## src/rtl/id_stage_if.sv

```systemverilog
// Handshake and decoded-field bundle between fetch, the decode stage and execute.
// The slave modport is the decode stage's view; the master modport is the surrounding pipeline's view.
interface id_stage_if #(
    parameter int IW = 16,
    parameter int RW = 5
);
    logic [IW-1:0] i_instr;
    logic          i_valid;
    logic          o_ready;
    logic          i_flush;
    logic          o_valid;
    logic          i_ready;
    logic [RW-1:0] o_src;
    logic [RW-1:0] o_dst;
    logic [IW-1:0] o_imm;
    logic          o_lw;
    logic          o_j;
    logic          o_br;
    logic          o_bq_blt;
    logic          o_ill;
    logic [15:0]   o_stall_cnt;

    modport slave (
        input  i_instr, i_valid, i_flush, i_ready,
        output o_ready, o_valid, o_src, o_dst, o_imm,
        output o_lw, o_j, o_br, o_bq_blt, o_ill, o_stall_cnt
    );

    modport master (
        output i_instr, i_valid, i_flush, i_ready,
        input  o_ready, o_valid, o_src, o_dst, o_imm,
        input  o_lw, o_j, o_br, o_bq_blt, o_ill, o_stall_cnt
    );
endinterface

```

## src/rtl/id_stage.sv

```systemverilog
// Instruction decode stage: one-entry registered output, load-use hazard interlock
// with a programmable post-load gap, and a saturating hazard-stall counter.
module id_stage #(
    parameter int IW     = 16,
    parameter int OPW    = 4,
    parameter int RW     = 5,
    parameter int SEXT   = 0,
    parameter int LU_GAP = 1
) (
    input logic       i_clk,
    input logic       i_rst,
    id_stage_if.slave bus
);

    localparam logic [OPW-1:0] OP_MOV   = OPW'(3'd0);
    localparam logic [OPW-1:0] OP_LW    = OPW'(3'd1);
    localparam logic [OPW-1:0] OP_J     = OPW'(3'd2);
    localparam logic [OPW-1:0] OP_BEQ   = OPW'(3'd3);
    localparam logic [OPW-1:0] OP_BLT   = OPW'(3'd4);
    localparam logic [3:0]     GAP_LOAD = 4'(LU_GAP);

    // Immediate is everything above the opcode, widened back to IW bits.
    function automatic logic [IW-1:0] ext_imm(input logic [IW-1:0] instr);
        logic [IW-OPW-1:0] fld;
        fld = instr[IW-1:OPW];
        if (SEXT != 0) begin
            ext_imm = {{OPW{fld[IW-OPW-1]}}, fld};
        end else begin
            ext_imm = {{OPW{1'b0}}, fld};
        end
    endfunction

    logic [OPW-1:0] opc_s;
    logic [RW-1:0]  src_s;
    logic [RW-1:0]  dst_s;
    logic [IW-1:0]  imm_s;
    logic           dec_lw_s;
    logic           dec_j_s;
    logic           dec_br_s;
    logic           dec_bq_blt_s;
    logic           dec_ill_s;

    logic           valid_r;
    logic [RW-1:0]  src_r;
    logic [RW-1:0]  dst_r;
    logic [IW-1:0]  imm_r;
    logic           lw_r;
    logic           j_r;
    logic           br_r;
    logic           bq_blt_r;
    logic           ill_r;
    logic           lw_pend_r;
    logic [RW-1:0]  lw_tag_r;
    logic [3:0]     gap_cnt_r;
    logic [15:0]    stall_cnt_r;

    logic           valid_nxt_s;
    logic [RW-1:0]  src_nxt_s;
    logic [RW-1:0]  dst_nxt_s;
    logic [IW-1:0]  imm_nxt_s;
    logic           lw_nxt_s;
    logic           j_nxt_s;
    logic           br_nxt_s;
    logic           bq_blt_nxt_s;
    logic           ill_nxt_s;
    logic           lw_pend_nxt_s;
    logic [RW-1:0]  lw_tag_nxt_s;
    logic [3:0]     gap_cnt_nxt_s;
    logic [15:0]    stall_cnt_nxt_s;

    logic           lw_held_s;
    logic           hazard_s;
    logic           ready_s;
    logic           accept_s;
    logic           leave_s;
    logic           lw_leave_s;

    assign opc_s = bus.i_instr[OPW-1:0];
    assign src_s = bus.i_instr[OPW+RW-1:OPW];
    assign dst_s = bus.i_instr[OPW+2*RW-1:OPW+RW];
    assign imm_s = ext_imm(bus.i_instr);

    // Opcode to control-flag decode; anything outside the known set is illegal.
    always_comb begin
        dec_lw_s     = 1'b0;
        dec_j_s      = 1'b0;
        dec_br_s     = 1'b0;
        dec_bq_blt_s = 1'b0;
        dec_ill_s    = 1'b0;
        case (opc_s)
            OP_MOV: dec_ill_s = 1'b0;
            OP_LW:  dec_lw_s  = 1'b1;
            OP_J:   dec_j_s   = 1'b1;
            OP_BEQ: begin
                dec_br_s     = 1'b1;
                dec_bq_blt_s = 1'b1;
            end
            OP_BLT: dec_br_s  = 1'b1;
            default: dec_ill_s = 1'b1;
        endcase
    end

    // A jump never reads its source register, so it is exempt from the interlock.
    assign lw_held_s  = valid_r & lw_r;
    assign hazard_s   = bus.i_valid & lw_pend_r & (src_s == lw_tag_r) & (opc_s != OP_J)
                        & (lw_held_s | (gap_cnt_r != 4'd0));
    assign ready_s    = ~i_rst & ~bus.i_flush & ~hazard_s & (~valid_r | bus.i_ready);
    assign accept_s   = bus.i_valid & ready_s;
    assign leave_s    = valid_r & bus.i_ready;
    assign lw_leave_s = leave_s & lw_r;

    // Output register next state: flush wins, then a new accept, then drain, else hold.
    always_comb begin
        valid_nxt_s  = valid_r;
        src_nxt_s    = src_r;
        dst_nxt_s    = dst_r;
        imm_nxt_s    = imm_r;
        lw_nxt_s     = lw_r;
        j_nxt_s      = j_r;
        br_nxt_s     = br_r;
        bq_blt_nxt_s = bq_blt_r;
        ill_nxt_s    = ill_r;
        if (bus.i_flush) begin
            valid_nxt_s = 1'b0;
        end else if (accept_s) begin
            valid_nxt_s  = 1'b1;
            src_nxt_s    = src_s;
            dst_nxt_s    = dst_s;
            imm_nxt_s    = imm_s;
            lw_nxt_s     = dec_lw_s;
            j_nxt_s      = dec_j_s;
            br_nxt_s     = dec_br_s;
            bq_blt_nxt_s = dec_bq_blt_s;
            ill_nxt_s    = dec_ill_s;
        end else if (leave_s) begin
            valid_nxt_s = 1'b0;
        end else begin
            valid_nxt_s = valid_r;
        end
    end

    // Load-use tracking; the pending flag is kept while any lw still sits in the output register.
    always_comb begin
        gap_cnt_nxt_s = gap_cnt_r;
        lw_pend_nxt_s = lw_pend_r;
        lw_tag_nxt_s  = lw_tag_r;
        if (bus.i_flush) begin
            gap_cnt_nxt_s = 4'd0;
            lw_pend_nxt_s = 1'b0;
        end else begin
            if (lw_leave_s) begin
                gap_cnt_nxt_s = GAP_LOAD;
            end else if (gap_cnt_r != 4'd0) begin
                gap_cnt_nxt_s = gap_cnt_r - 4'd1;
            end else begin
                gap_cnt_nxt_s = 4'd0;
            end
            if (accept_s && dec_lw_s) begin
                lw_pend_nxt_s = 1'b1;
                lw_tag_nxt_s  = dst_s;
            end else if (lw_pend_r && (gap_cnt_nxt_s == 4'd0) && !(valid_nxt_s && lw_nxt_s)) begin
                lw_pend_nxt_s = 1'b0;
            end else begin
                lw_pend_nxt_s = lw_pend_r;
            end
        end
    end

    // Stall counter advances on every unflushed hazard cycle and sticks at all-ones.
    always_comb begin
        stall_cnt_nxt_s = stall_cnt_r;
        if (bus.i_flush) begin
            stall_cnt_nxt_s = stall_cnt_r;
        end else if (hazard_s && (stall_cnt_r != 16'hFFFF)) begin
            stall_cnt_nxt_s = stall_cnt_r + 16'd1;
        end else begin
            stall_cnt_nxt_s = stall_cnt_r;
        end
    end

    // State registers with synchronous reset.
    always_ff @(posedge i_clk) begin
        if (i_rst) begin
            valid_r     <= 1'b0;
            src_r       <= '0;
            dst_r       <= '0;
            imm_r       <= '0;
            lw_r        <= 1'b0;
            j_r         <= 1'b0;
            br_r        <= 1'b0;
            bq_blt_r    <= 1'b0;
            ill_r       <= 1'b0;
            lw_pend_r   <= 1'b0;
            lw_tag_r    <= '0;
            gap_cnt_r   <= 4'd0;
            stall_cnt_r <= 16'd0;
        end else begin
            valid_r     <= valid_nxt_s;
            src_r       <= src_nxt_s;
            dst_r       <= dst_nxt_s;
            imm_r       <= imm_nxt_s;
            lw_r        <= lw_nxt_s;
            j_r         <= j_nxt_s;
            br_r        <= br_nxt_s;
            bq_blt_r    <= bq_blt_nxt_s;
            ill_r       <= ill_nxt_s;
            lw_pend_r   <= lw_pend_nxt_s;
            lw_tag_r    <= lw_tag_nxt_s;
            gap_cnt_r   <= gap_cnt_nxt_s;
            stall_cnt_r <= stall_cnt_nxt_s;
        end
    end

    assign bus.o_ready     = ready_s;
    assign bus.o_valid     = valid_r;
    assign bus.o_src       = src_r;
    assign bus.o_dst       = dst_r;
    assign bus.o_imm       = imm_r;
    assign bus.o_lw        = lw_r;
    assign bus.o_j         = j_r;
    assign bus.o_br        = br_r;
    assign bus.o_bq_blt    = bq_blt_r;
    assign bus.o_ill       = ill_r;
    assign bus.o_stall_cnt = stall_cnt_r;

endmodule

```

## src/flat_wrapper.sv

```systemverilog
// flat-port wrapper written by rule: the top's interface ports become plain ports
module id_stage_flat 
#(
    parameter int IW     = 16,
    parameter int OPW    = 4,
    parameter int RW     = 5,
    parameter int SEXT   = 0,
    parameter int LU_GAP = 1
)
  (i_clk, i_rst, bus_i_instr, bus_i_valid, bus_i_flush, bus_i_ready, bus_o_ready, bus_o_valid, bus_o_src, bus_o_dst, bus_o_imm, bus_o_lw, bus_o_j, bus_o_br, bus_o_bq_blt, bus_o_ill, bus_o_stall_cnt);
  id_stage_if #(.IW(IW), .RW(RW)) bus_i ();
  input logic i_clk;
  input logic i_rst;
  input wire logic [$bits(bus_i.i_instr)-1:0] bus_i_instr;
  input wire logic [$bits(bus_i.i_valid)-1:0] bus_i_valid;
  input wire logic [$bits(bus_i.i_flush)-1:0] bus_i_flush;
  input wire logic [$bits(bus_i.i_ready)-1:0] bus_i_ready;
  output wire logic [$bits(bus_i.o_ready)-1:0] bus_o_ready;
  output wire logic [$bits(bus_i.o_valid)-1:0] bus_o_valid;
  output wire logic [$bits(bus_i.o_src)-1:0] bus_o_src;
  output wire logic [$bits(bus_i.o_dst)-1:0] bus_o_dst;
  output wire logic [$bits(bus_i.o_imm)-1:0] bus_o_imm;
  output wire logic [$bits(bus_i.o_lw)-1:0] bus_o_lw;
  output wire logic [$bits(bus_i.o_j)-1:0] bus_o_j;
  output wire logic [$bits(bus_i.o_br)-1:0] bus_o_br;
  output wire logic [$bits(bus_i.o_bq_blt)-1:0] bus_o_bq_blt;
  output wire logic [$bits(bus_i.o_ill)-1:0] bus_o_ill;
  output wire logic [$bits(bus_i.o_stall_cnt)-1:0] bus_o_stall_cnt;
  assign bus_i.i_instr = bus_i_instr;
  assign bus_i.i_valid = bus_i_valid;
  assign bus_i.i_flush = bus_i_flush;
  assign bus_i.i_ready = bus_i_ready;
  assign bus_o_ready = bus_i.o_ready;
  assign bus_o_valid = bus_i.o_valid;
  assign bus_o_src = bus_i.o_src;
  assign bus_o_dst = bus_i.o_dst;
  assign bus_o_imm = bus_i.o_imm;
  assign bus_o_lw = bus_i.o_lw;
  assign bus_o_j = bus_i.o_j;
  assign bus_o_br = bus_i.o_br;
  assign bus_o_bq_blt = bus_i.o_bq_blt;
  assign bus_o_ill = bus_i.o_ill;
  assign bus_o_stall_cnt = bus_i.o_stall_cnt;
  id_stage #(.IW(IW), .OPW(OPW), .RW(RW), .SEXT(SEXT), .LU_GAP(LU_GAP)) u_core (.i_clk(i_clk), .i_rst(i_rst), .bus(bus_i));
endmodule
```

## config.mk

```make
export PLATFORM = ihp-sg13g2
export DESIGN_NAME = id_stage_flat
export DESIGN_NICKNAME = d
export VERILOG_FILES = /design/src/rtl/id_stage_if.sv /design/src/rtl/id_stage.sv /design/src/flat_wrapper.sv
export SDC_FILE = /design/constraint.sdc
export NUM_CORES = 1
export LEC_CHECK = 0
export BUFFER_PORTS_ARGS = -buffer_cell sg13g2_buf_2
export CAP_MARGIN = 20
export CORE_ASPECT_RATIO = 0.9
export CORE_UTILIZATION = 56
export DETAILED_ROUTE_END_ITERATION = 6
export PLACE_DENSITY = 0.94
export SKIP_CTS_REPAIR_TIMING = 1
export SLEW_MARGIN = 20
export SYNTH_ARGS = -nofsm -noshare
export SYNTH_HDL_FRONTEND = slang
export SYNTH_SLANG_ARGS = --single-unit
export TNS_END_PERCENT = 20
```

## constraint.sdc

```tcl
create_clock -name i_clk -period 3.72 [get_ports i_clk]
set_input_delay 0.744 -clock i_clk [delete_from_list [all_inputs] [get_ports i_clk]]
set_output_delay 0.744 -clock i_clk [all_outputs]
set_load 0.05 [all_outputs]
```

==> results of run 1 <==
[worst paths after layout]
path	cells after the start	startpoint	end
setup / recovery	6	bus_i_instr[7]	bus_o_ready
hold / removal	2	u_core.gap_cnt_r[3]$_SDFF_PP0_	u_core.gap_cnt_r[3]$_SDFF_PP0_
setup reg to reg	6	u_core.bus.o_stall_cnt[0]$_SDFFE_PP0P_	u_core.bus.o_stall_cnt[5]$_SDFFE_PP0P_
hold reg to reg	2	u_core.gap_cnt_r[3]$_SDFF_PP0_	u_core.gap_cnt_r[3]$_SDFF_PP0_
[worst max-delay path: stages]
cell and delay (ps):
buf_2 70, xor2_1 100, nor4_1 260, nand4_1 420, and2_1 160, buf_2 140
[per-stage QoR]
step                hold WS [ps]  instances
detailed placement           292        356
global placement             293        356
floorplan                    273        307
global route                 336        369
finish                       306        369
CTS                          307        369
[area by class of cell]
cell class | instances | area, sq um | share of cell area [%]
clock buffer | 9 | 131 | 2.42
clock inverter | 4 | 21.8 | 0.404
inverter | 10 | 54.4 | 1.01
multi-input combinational | 177 | 2000 | 37.1
sequential | 44 | 2160 | 40.0
tie | 48 | 348 | 6.46
timing repair buffer | 77 | 677 | 12.6
[sequential cells by signal (all words and copies together) (netlist names)]
register,flops
u_core.gap_cnt_r,4
u_core.bus.o_j,1
u_core.bus.o_lw,1
u_core.bus.o_ill,1
u_core.bus.o_dst,4
u_core.bus.o_src,4
u_core.lw_pend_r,1
u_core.bus.o_imm,4
u_core.bus.o_bq_blt,1
u_core.lw_tag_r,5
u_core.bus.o_valid,1
u_core.bus.o_br,1
u_core.bus.o_stall_cnt,16
[per-layer routing]
| metal | wire, um | global-route usage [%] | vias to the layer above |
|---|---|---|---|
| Metal3 | 3140 | 9.99 | 59 |
| Metal2 | 4750 | 21.6 | 854 |
| Metal1 | - | - | 1073 |
| Metal4 | 319 | 0.126 | 0 |
| Metal5 | 0 | 0 | - |
[where the power goes]
group / switching, mW / internal (mW)
combinational: 0.0555 / 0.0281
sequential: 0.00358 / 0.649
clock: 0.107 / 0.0921
[cells in the mapped netlist]
| master | instances | share of area [%] |
|---|---|---|
| buf_16 | 1 | 1.0 |
| mux2_1 | 32 | 13 |
| or2_1 | 1 | 0.20 |
| a21oi_1 | 6 | 1.2 |
| nor4_1 | 8 | 1.9 |
| buf_4 | 1 | 0.32 |
| or3_1 | 1 | 0.28 |
| xor2_1 | 4 | 1.3 |
| xnor2_1 | 1 | 0.32 |
| nand3_1 | 6 | 1.2 |
| a21o_1 | 3 | 0.84 |
| and3_1 | 6 | 1.7 |
| nand2_1 | 13 | 2.1 |
| nand3b_1 | 1 | 0.28 |
| nor2b_1 | 37 | 7.4 |
| nand4_1 | 5 | 1.2 |
| a22oi_1 | 1 | 0.24 |
| buf_2 | 3 | 0.60 |
| nor3_1 | 3 | 0.60 |
| nor2_1 | 24 | 3.8 |
| nor3_2 | 7 | 2.5 |
| o21ai_1 | 8 | 1.6 |
| nand2b_1 | 2 | 0.40 |
| tielo | 1 | 0.16 |
| tiehi | 1 | 0.16 |
| buf_1 | 20 | 3.2 |
| or4_1 | 3 | 0.96 |
| nor4_2 | 1 | 0.48 |
| buf_8 | 3 | 1.6 |
| dfrbpq_1 | 44 | 48 |
| inv_1 | 10 | 1.2 |
| and2_1 | 4 | 0.80 |
[cells by family (layout without fill, tap and decap cells)]
group,count (synthesis),in the layout,synth area share (%)
AND/OR/NAND/NOR,122,122,25.9
flip-flops,44,44,47.6
buffers and inverters,38,100,7.89
multiplexers,32,32,12.8
AO/OA/AOI/OAI,18,18,3.89
XOR/XNOR,5,5,1.60
other,2,48,0.321
==> run metrics, run 1 <==
DP Worst Slack 1070 ps; Slew HR 81.2%; largest net degree at the start of global routing 9; final hold vios 0; number of antenna violations at the first check in global routing 0; PnR worst setup slack 1090 ps; IO buf count 65; worst min-delay path class register to register; Post-Syn Area 4530 sq um; number of fill cells 383; layout overhead on the synthesized area 19.0%; DR pass1 iterations 4; Period minus WS final 2630 ps; number of remaining DRC errors 0; yosys warns 1; core area 7820 sq um; syn_area_per_cell 17.4 sq um; clk root buf buf_4; worst-case clock buffer depth 2; hpwl dp 6770 um; gr usage total 7.45%; die span in y 120 um; I/O pin cnt 70; CTS H-tree depth 3; vias post-DR 1986; Final GP Congestion 0.505; clock skew 3.12 ps; WS Path Type input port to output port; FF-to-FF setup slack 1900 ps; largest fanout on the critical path 8; CP required 2980 ps; vias in the first global route 1968; Tightest Pin Transition 471 ps; Site Rows 22; CP startpoint kind input port; register area share after synthesis 47.6%; final antenna-violating net count 0; first-pass GRT wire length 12800 um; Initial Util 57.9%; total design power 935 uW; Post-layout nets 388; RSZ-0062 raised after global routing false; dpl cell area 5240 sq um; crit end category output port; final setup fails 0; Synth cell types 32; crit share post-route 70.8%; Cells after Synth 261; most frequent cells in the layout buf_2, dfrbpq_1, tiehi, nor2b_1, mux2_1; outcome completed; crit path DAT 1890 ps; setup TNS 0 ps; ANT cells 0; CTS Buf Count 9; max-slew violations 0; max-fanout violation count 0; total die area 15600 sq um; WL/cell 22.2 um; Worst-Skew Late Latency 230 ps; grt ovf 0; design area 5390 sq um; Tapcells 0; Layout Utilization 68.9%; Via-to-Cell Ratio 5.38; Post-Route WL 8200 um; detailed router's first-iteration violation count 119; maximum vdd drop 1.02 mV; CTS tree built; Max Freq 380 MHz; chip width 130 um; share of cells above drive strength 1 22.2%; max-cap violation count 0; cell leakage power 177 nW; Power Density 173 nW/um^2; FF+latch count, synth 44; commonest non-fill, non-tap cell in the layout buf_2; count of clock tree sinks 44; clock slew at reported path FFs 40 ps
Note: power is estimated with default switching activity, not from simulation.
==> inputs of run 2 (changes only) <==
--- a/config.mk
+++ b/config.mk
@@ -5,12 +5,13 @@
 export SDC_FILE = /design/constraint.sdc
 export NUM_CORES = 1
 export LEC_CHECK = 0
+export ABC_AREA = 1
 export BUFFER_PORTS_ARGS = -buffer_cell sg13g2_buf_2
 export CAP_MARGIN = 20
 export CORE_ASPECT_RATIO = 0.9
-export CORE_UTILIZATION = 56
+export CORE_UTILIZATION = 53
 export DETAILED_ROUTE_END_ITERATION = 6
-export PLACE_DENSITY = 0.94
+export PLACE_DENSITY = 0.92
 export SKIP_CTS_REPAIR_TIMING = 1
 export SLEW_MARGIN = 20
 export SYNTH_ARGS = -nofsm -noshare
==> constraint.sdc (replaced) <==
create_clock -name i_clk -period 2.7 [get_ports i_clk]
set_input_delay 0.54 -clock i_clk [delete_from_list [all_inputs] [get_ports i_clk]]
set_output_delay 0.54 -clock i_clk [all_outputs]
set_load 0.05 [all_outputs]
==> run 2 against run 1 <==
  * Via count rose by 4.4%
  * Synthesized cell count grew 6.5%
  * Clock power increased by 34%
  * Wire length rose by 3.6%
  * Sequential power up 38%
  * Die area shrank 2.5%
  * First-iteration DRC count grew 5.0%
==> run metrics, run 2 <==
vias post-DR 2074; maximum vdd drop 4.48 mV; hpwl dp 7030 um; cell leakage power 161 nW; largest net degree at the start of global routing 9; gr usage total 7.83%; Max Freq 479 MHz; max-cap violation count 0; Slew HR 88.7%; total die area 15200 sq um; WL/cell 21.7 um; Switch Pwr 220 uW; clock skew 4.83 ps; final hold vios 0; dpl cell area 4970 sq um; Post-Route WL 8500 um; syn_area_per_cell 14.9 sq um; FF+latch count, synth 44; Sequential Area 2160 sq um; chip width 128 um; count of clock tree sinks 44; final setup fails 0; max FFs per register 16; clk root buf buf_4; Post-Syn Area 4140 sq um; Main synth FF type dfrbpq_1; setup TNS 0 ps; Synth cell types 26; crit end category output port; most frequent cell after synthesis dfrbpq_1; most frequent cells after synthesis dfrbpq_1, inv_1, a21oi_1, nor2_1, nand2_1; commonest non-fill, non-tap cell in the layout buf_2; Site Rows 21; grt ovf 0; outcome completed; Initial Util 56.3%; number of antenna violations at the first check in global routing 0; leading area contributor after synthesis dfrbpq_1; Flop pwr share 70.9%; most frequent cells in the layout buf_2, dfrbpq_1, tiehi, inv_1; CTS tree built; design area 5120 sq um; max-fanout violation count 0; register area share after synthesis 52.1%; Tapcells 0; worst-case clock buffer depth 2; Final GP Congestion 0.527; Worst-Skew Late Latency 220 ps; number of remaining DRC errors 0; die span in y 119 um; area of the multi-input gates 1590 sq um; yosys warns 1; CTS H-tree depth 3; number of fill cells 373; CP startpoint kind input port; Power Density 248 nW/um^2; CTS Buf Count 9; ANT cells 0; RSZ-0062 raised after global routing false; layout overhead on the synthesized area 23.7%; top-area cell type share of the netlist area 52.1%; max-slew violations 0; Period minus WS final 2090 ps; DR pass1 iterations 4; detailed router's first-iteration violation count 125; combinational share of power 8.1%; Int Power 1.05 mW; I/O pin cnt 70; Net Sw Frac 17.3%; clock power share 21.0%; CP required 2160 ps; Tightest Pin Transition 283 ps; Post-layout nets 410; crit share post-route 77.3%; top area cells in the synthesized netlist dfrbpq_1, a21oi_1, nor2_1; clock slew at reported path FFs 50 ps; share of cells above drive strength 1 21.7%; crit path DAT 1550 ps; largest fanout on the critical path 4; first-pass GRT wire length 13200 um; worst min-delay path class register to register; final antenna-violating net count 0; Layout Utilization 69.6%; vias in the first global route 2078; WS Path Type input port to output port; IO buf count 65; Cells after Synth 278; Via-to-Cell Ratio 5.30; core area 7350 sq um
-- run 2: power groups by stage --
stage                     clock (mW)  combinational (mW)  sequential [mW]
final                          0.266               0.103            0.898
after global routing           0.295               0.111            0.898
after CTS                      0.271               0.102            0.898
after detailed placement           0               0.102            0.910
after global placement             0              0.0989            0.909
after floorplan                    0              0.0519            0.926
-- run 2: per-stage QoR --
step,hold slack (ps),total power [mW],std cells,worst slack (ps)
final,297,1.27,391,612
after CTS,297,1.27,391,647
after floorplan,276,0.978,324,937
after detailed placement,284,1.01,378,638
after global placement,276,1.01,378,773
after global routing,320,1.30,391,444
-- run 2: cells by family after synthesis --
family | share of synthesized area [%]
simple gates | 22.7
buf+inv | 9.11
compound gates | 11.6
flops | 52.1
xor+xnor | 4.21
other cells | 0.351
-- run 2: layout make-up --
type | instances | share of cell area [%]
multi-input combinational | 174 | 31.1
clock buffer | 9 | 2.55
sequential | 44 | 42.1
clock inverter | 4 | 0.425
tie | 48 | 6.80
inverter | 34 | 3.65
timing repair buffer | 78 | 13.4
-- run 2: worst max-delay path, cell delays in order --
cell     delay, ps
buf_2           60
inv_1           50
nand3_1         80
nand4_1        120
nor4_1         180
nand3_1        260
and2_1         130
buf_2          140
-- run 2: path summary, 6_finish.rpt --
| check | slack [ps] | end | depth (start not counted) | startpoint |
|---|---|---|---|---|
| worst max-delay path | 610 | bus_o_ready | 8 | bus_i_instr[0] |
| worst min-delay path | 300 | u_core.bus.o_imm[10]$_SDFFE_PP0P_ | 2 | u_core.bus.o_imm[10]$_SDFFE_PP0P_ |
| worst max register to register | 650 | u_core.bus.o_stall_cnt[7]$_SDFFE_PP0P_ | 11 | u_core.bus.o_stall_cnt[0]$_SDFFE_PP0P_ |
| worst min register to register | 300 | u_core.bus.o_imm[10]$_SDFFE_PP0P_ | 2 | u_core.bus.o_imm[10]$_SDFFE_PP0P_ |
-- run 2: layer usage --
metal	wire length (um)	GRT usage (%)	part of all wire (%)	vias to the layer above
Metal5	21	0	0.25	-
Metal4	331	0.277	3.9	3
Metal3	3280	10.7	39	79
Metal2	4870	21.5	57	898
Metal1	-	-	-	1094
==> inputs of run 3 (changes only) <==
==> constraint.sdc (replaced) <==
create_clock -name i_clk -period 2.05 [get_ports i_clk]
set_input_delay 0.41 -clock i_clk [delete_from_list [all_inputs] [get_ports i_clk]]
set_output_delay 0.41 -clock i_clk [all_outputs]
set_load 0.05 [all_outputs]
==> run 3 against run 2 <==
  * Wire length grew 0.38%
  * Utilization grew 1.1 points
  * Flip-flop and latch count is the same
  * Clock power grew 32%
  * Total power grew 32%
  * Setup slack lost 480 ps
  * Critical path type is now register to register
  * Clock skew grew 0.79 ps
  * Register-to-register slack lost 520 ps
  * Sequential power grew 31%
  * Count of clock-buffer cells in the layout is the same
==> run metrics, run 3 (synthesized netlist as in run 2, its figures left out) <==
Final GP Congestion 0.523; WS Path Type register to register; ANT cells 0; worst min-delay path class register to register; Worst-Skew Late Latency 230 ps; Post-layout nets 421; final setup fails 0; grt ovf 0; number of antenna violations at the first check in global routing 0; Tightest Pin Transition 247 ps; non-filler cells, final 402; setup TNS 0 ps; cell leakage power 159 nW; vias in the first global route 2151; hold path depth 2; Via-to-Cell Ratio 5.24; Site Rows 21; largest fanout on the critical path 8; commonest non-fill, non-tap cell in the layout buf_2; max FFs per register 16; Layout Utilization 70.7%; crit end category register; first-pass GRT wire length 13200 um; largest net degree at the start of global routing 9; CTS Buf Count 9; IO buf count 65; hpwl dp 6910 um; CP startpoint kind register; crit path DAT 2010 ps; CTS tree built; count of clock tree sinks 44; reg-to-reg startpoint u_core.bus.o_stall_cnt[0]$_SDFFE_PP0P_; WL/cell 21.2 um; final antenna-violating net count 0; detailed router's first-iteration violation count 80; clock skew 5.62 ps; max-slew violations 0; Post-Route WL 8530 um; Slew HR 90.1%; Metal2 usage 20.8%; DR pass1 iterations 4; die span in y 119 um; Inst Count DP 382; FF-to-FF setup slack 130 ps; outcome completed; R2R cell count 12; max-fanout violation count 0; Metal4 usage in global routing 0.431%; CP required 2140 ps; crit share post-route 93.5%; chip width 128 um; Metal3 Use GR 11.1%; Period minus WS final 1920 ps; layout overhead on the synthesized area 25.6%; hold_sp u_core.bus.o_imm[11]$_SDFFE_PP0P_; maximum vdd drop 3.30 mV; share of cells above drive strength 1 21.4%; Max Freq 522 MHz; busiest grt layer Metal2; clock slew at reported path FFs 40 ps; Initial Util 56.3%; Power Density 321 nW/um^2; vias post-DR 2107; max-cap violation count 0; clk root buf buf_4; RR Endpoint u_core.bus.o_stall_cnt[4]$_SDFFE_PP0P_; final hold vios 0; number of remaining DRC errors 0; Hold EP u_core.bus.o_imm[11]$_SDFFE_PP0P_; most frequent cells in the layout buf_2, dfrbpq_1, tiehi, inv_1; core area 7350 sq um; Tapcells 0; I/O pin cnt 70; CTS H-tree depth 3; gr usage total 7.80%; worst-case clock buffer depth 2; total die area 15200 sq um
## run 3: how the worst max path moves through the flow
| stage | startpoint | end | slack, ps | depth (start not counted) |
|---|---|---|---|---|
| 6_report | u_core.bus.o_stall_cnt[0]$_SDFFE_PP0P_ | u_core.bus.o_stall_cnt[4]$_SDFFE_PP0P_ | 130 | 12 |
| 5_1_grt | u_core.bus.o_stall_cnt[0]$_SDFFE_PP0P_ | u_core.bus.o_stall_cnt[4]$_SDFFE_PP0P_ | -80 | 12 |
| 4_1_cts | u_core.bus.o_stall_cnt[0]$_SDFFE_PP0P_ | u_core.bus.o_stall_cnt[10]$_SDFFE_PP0P_ | 200 | 12 |
| 3_5_place_dp | bus_i_instr[5] | u_core.bus.o_dst[2]$_SDFFE_PP0P_ | 120 | 11 |
| 3_3_place_gp | bus_i_instr[5] | u_core.bus.o_dst[2]$_SDFFE_PP0P_ | 290 | 11 |
| 2_1_floorplan | u_core.bus.o_stall_cnt[0]$_SDFFE_PP0P_ | u_core.bus.o_stall_cnt[10]$_SDFFE_PP0P_ | 360 | 11 |
## run 3: final cells by class
type | count | area, sq um
flip-flops and latches | 44 | 2160
repair buffers | 89 | 766
multi-input cells | 174 | 1590
fillers | 356 | 2150
inverters | 34 | 187
clock inverters | 4 | 21.8
clock buffers | 9 | 131
tie cells | 48 | 348
## run 3: power breakdown
group,total [mW],internal (mW),switching (mW)
clock,0.352,0.167,0.185
combinational,0.135,0.0360,0.0994
sequential,1.18,1.18,0.00610
## run 3: metal layers
metal	up-vias	wire (um)
Metal1	1123	-
Metal2	912	4870
Metal3	72	3270
Metal4	0	396
Metal5	-	0
## run 3: critical path, cell delays in order (launching register included)
cell and delay (ps):
dfrbpq_1 250, nand2_2 100, nor3_2 150, nand4_1 240, nor3_2 140, nand3_1 190, nor3_2 140, nand3_1 90
buf_2 130, buf_1 160, nand2_2 60, nand2_1 70, a21oi_1 90
## run 3: stage by stage
stage / power (mW) / area [sq um] / hold slack [ps] / setup slack, ps
after floorplan: 1.29 / 4470 / 276 / 365
after global placement: 1.33 / 5000 / 276 / 288
after detailed placement: 1.33 / 5000 / 283 / 117
after CTS: 1.68 / 5150 / 295 / 196
after global routing: 1.72 / 5200 / 318 / -84.2
final: 1.67 / 5200 / 291 / 133
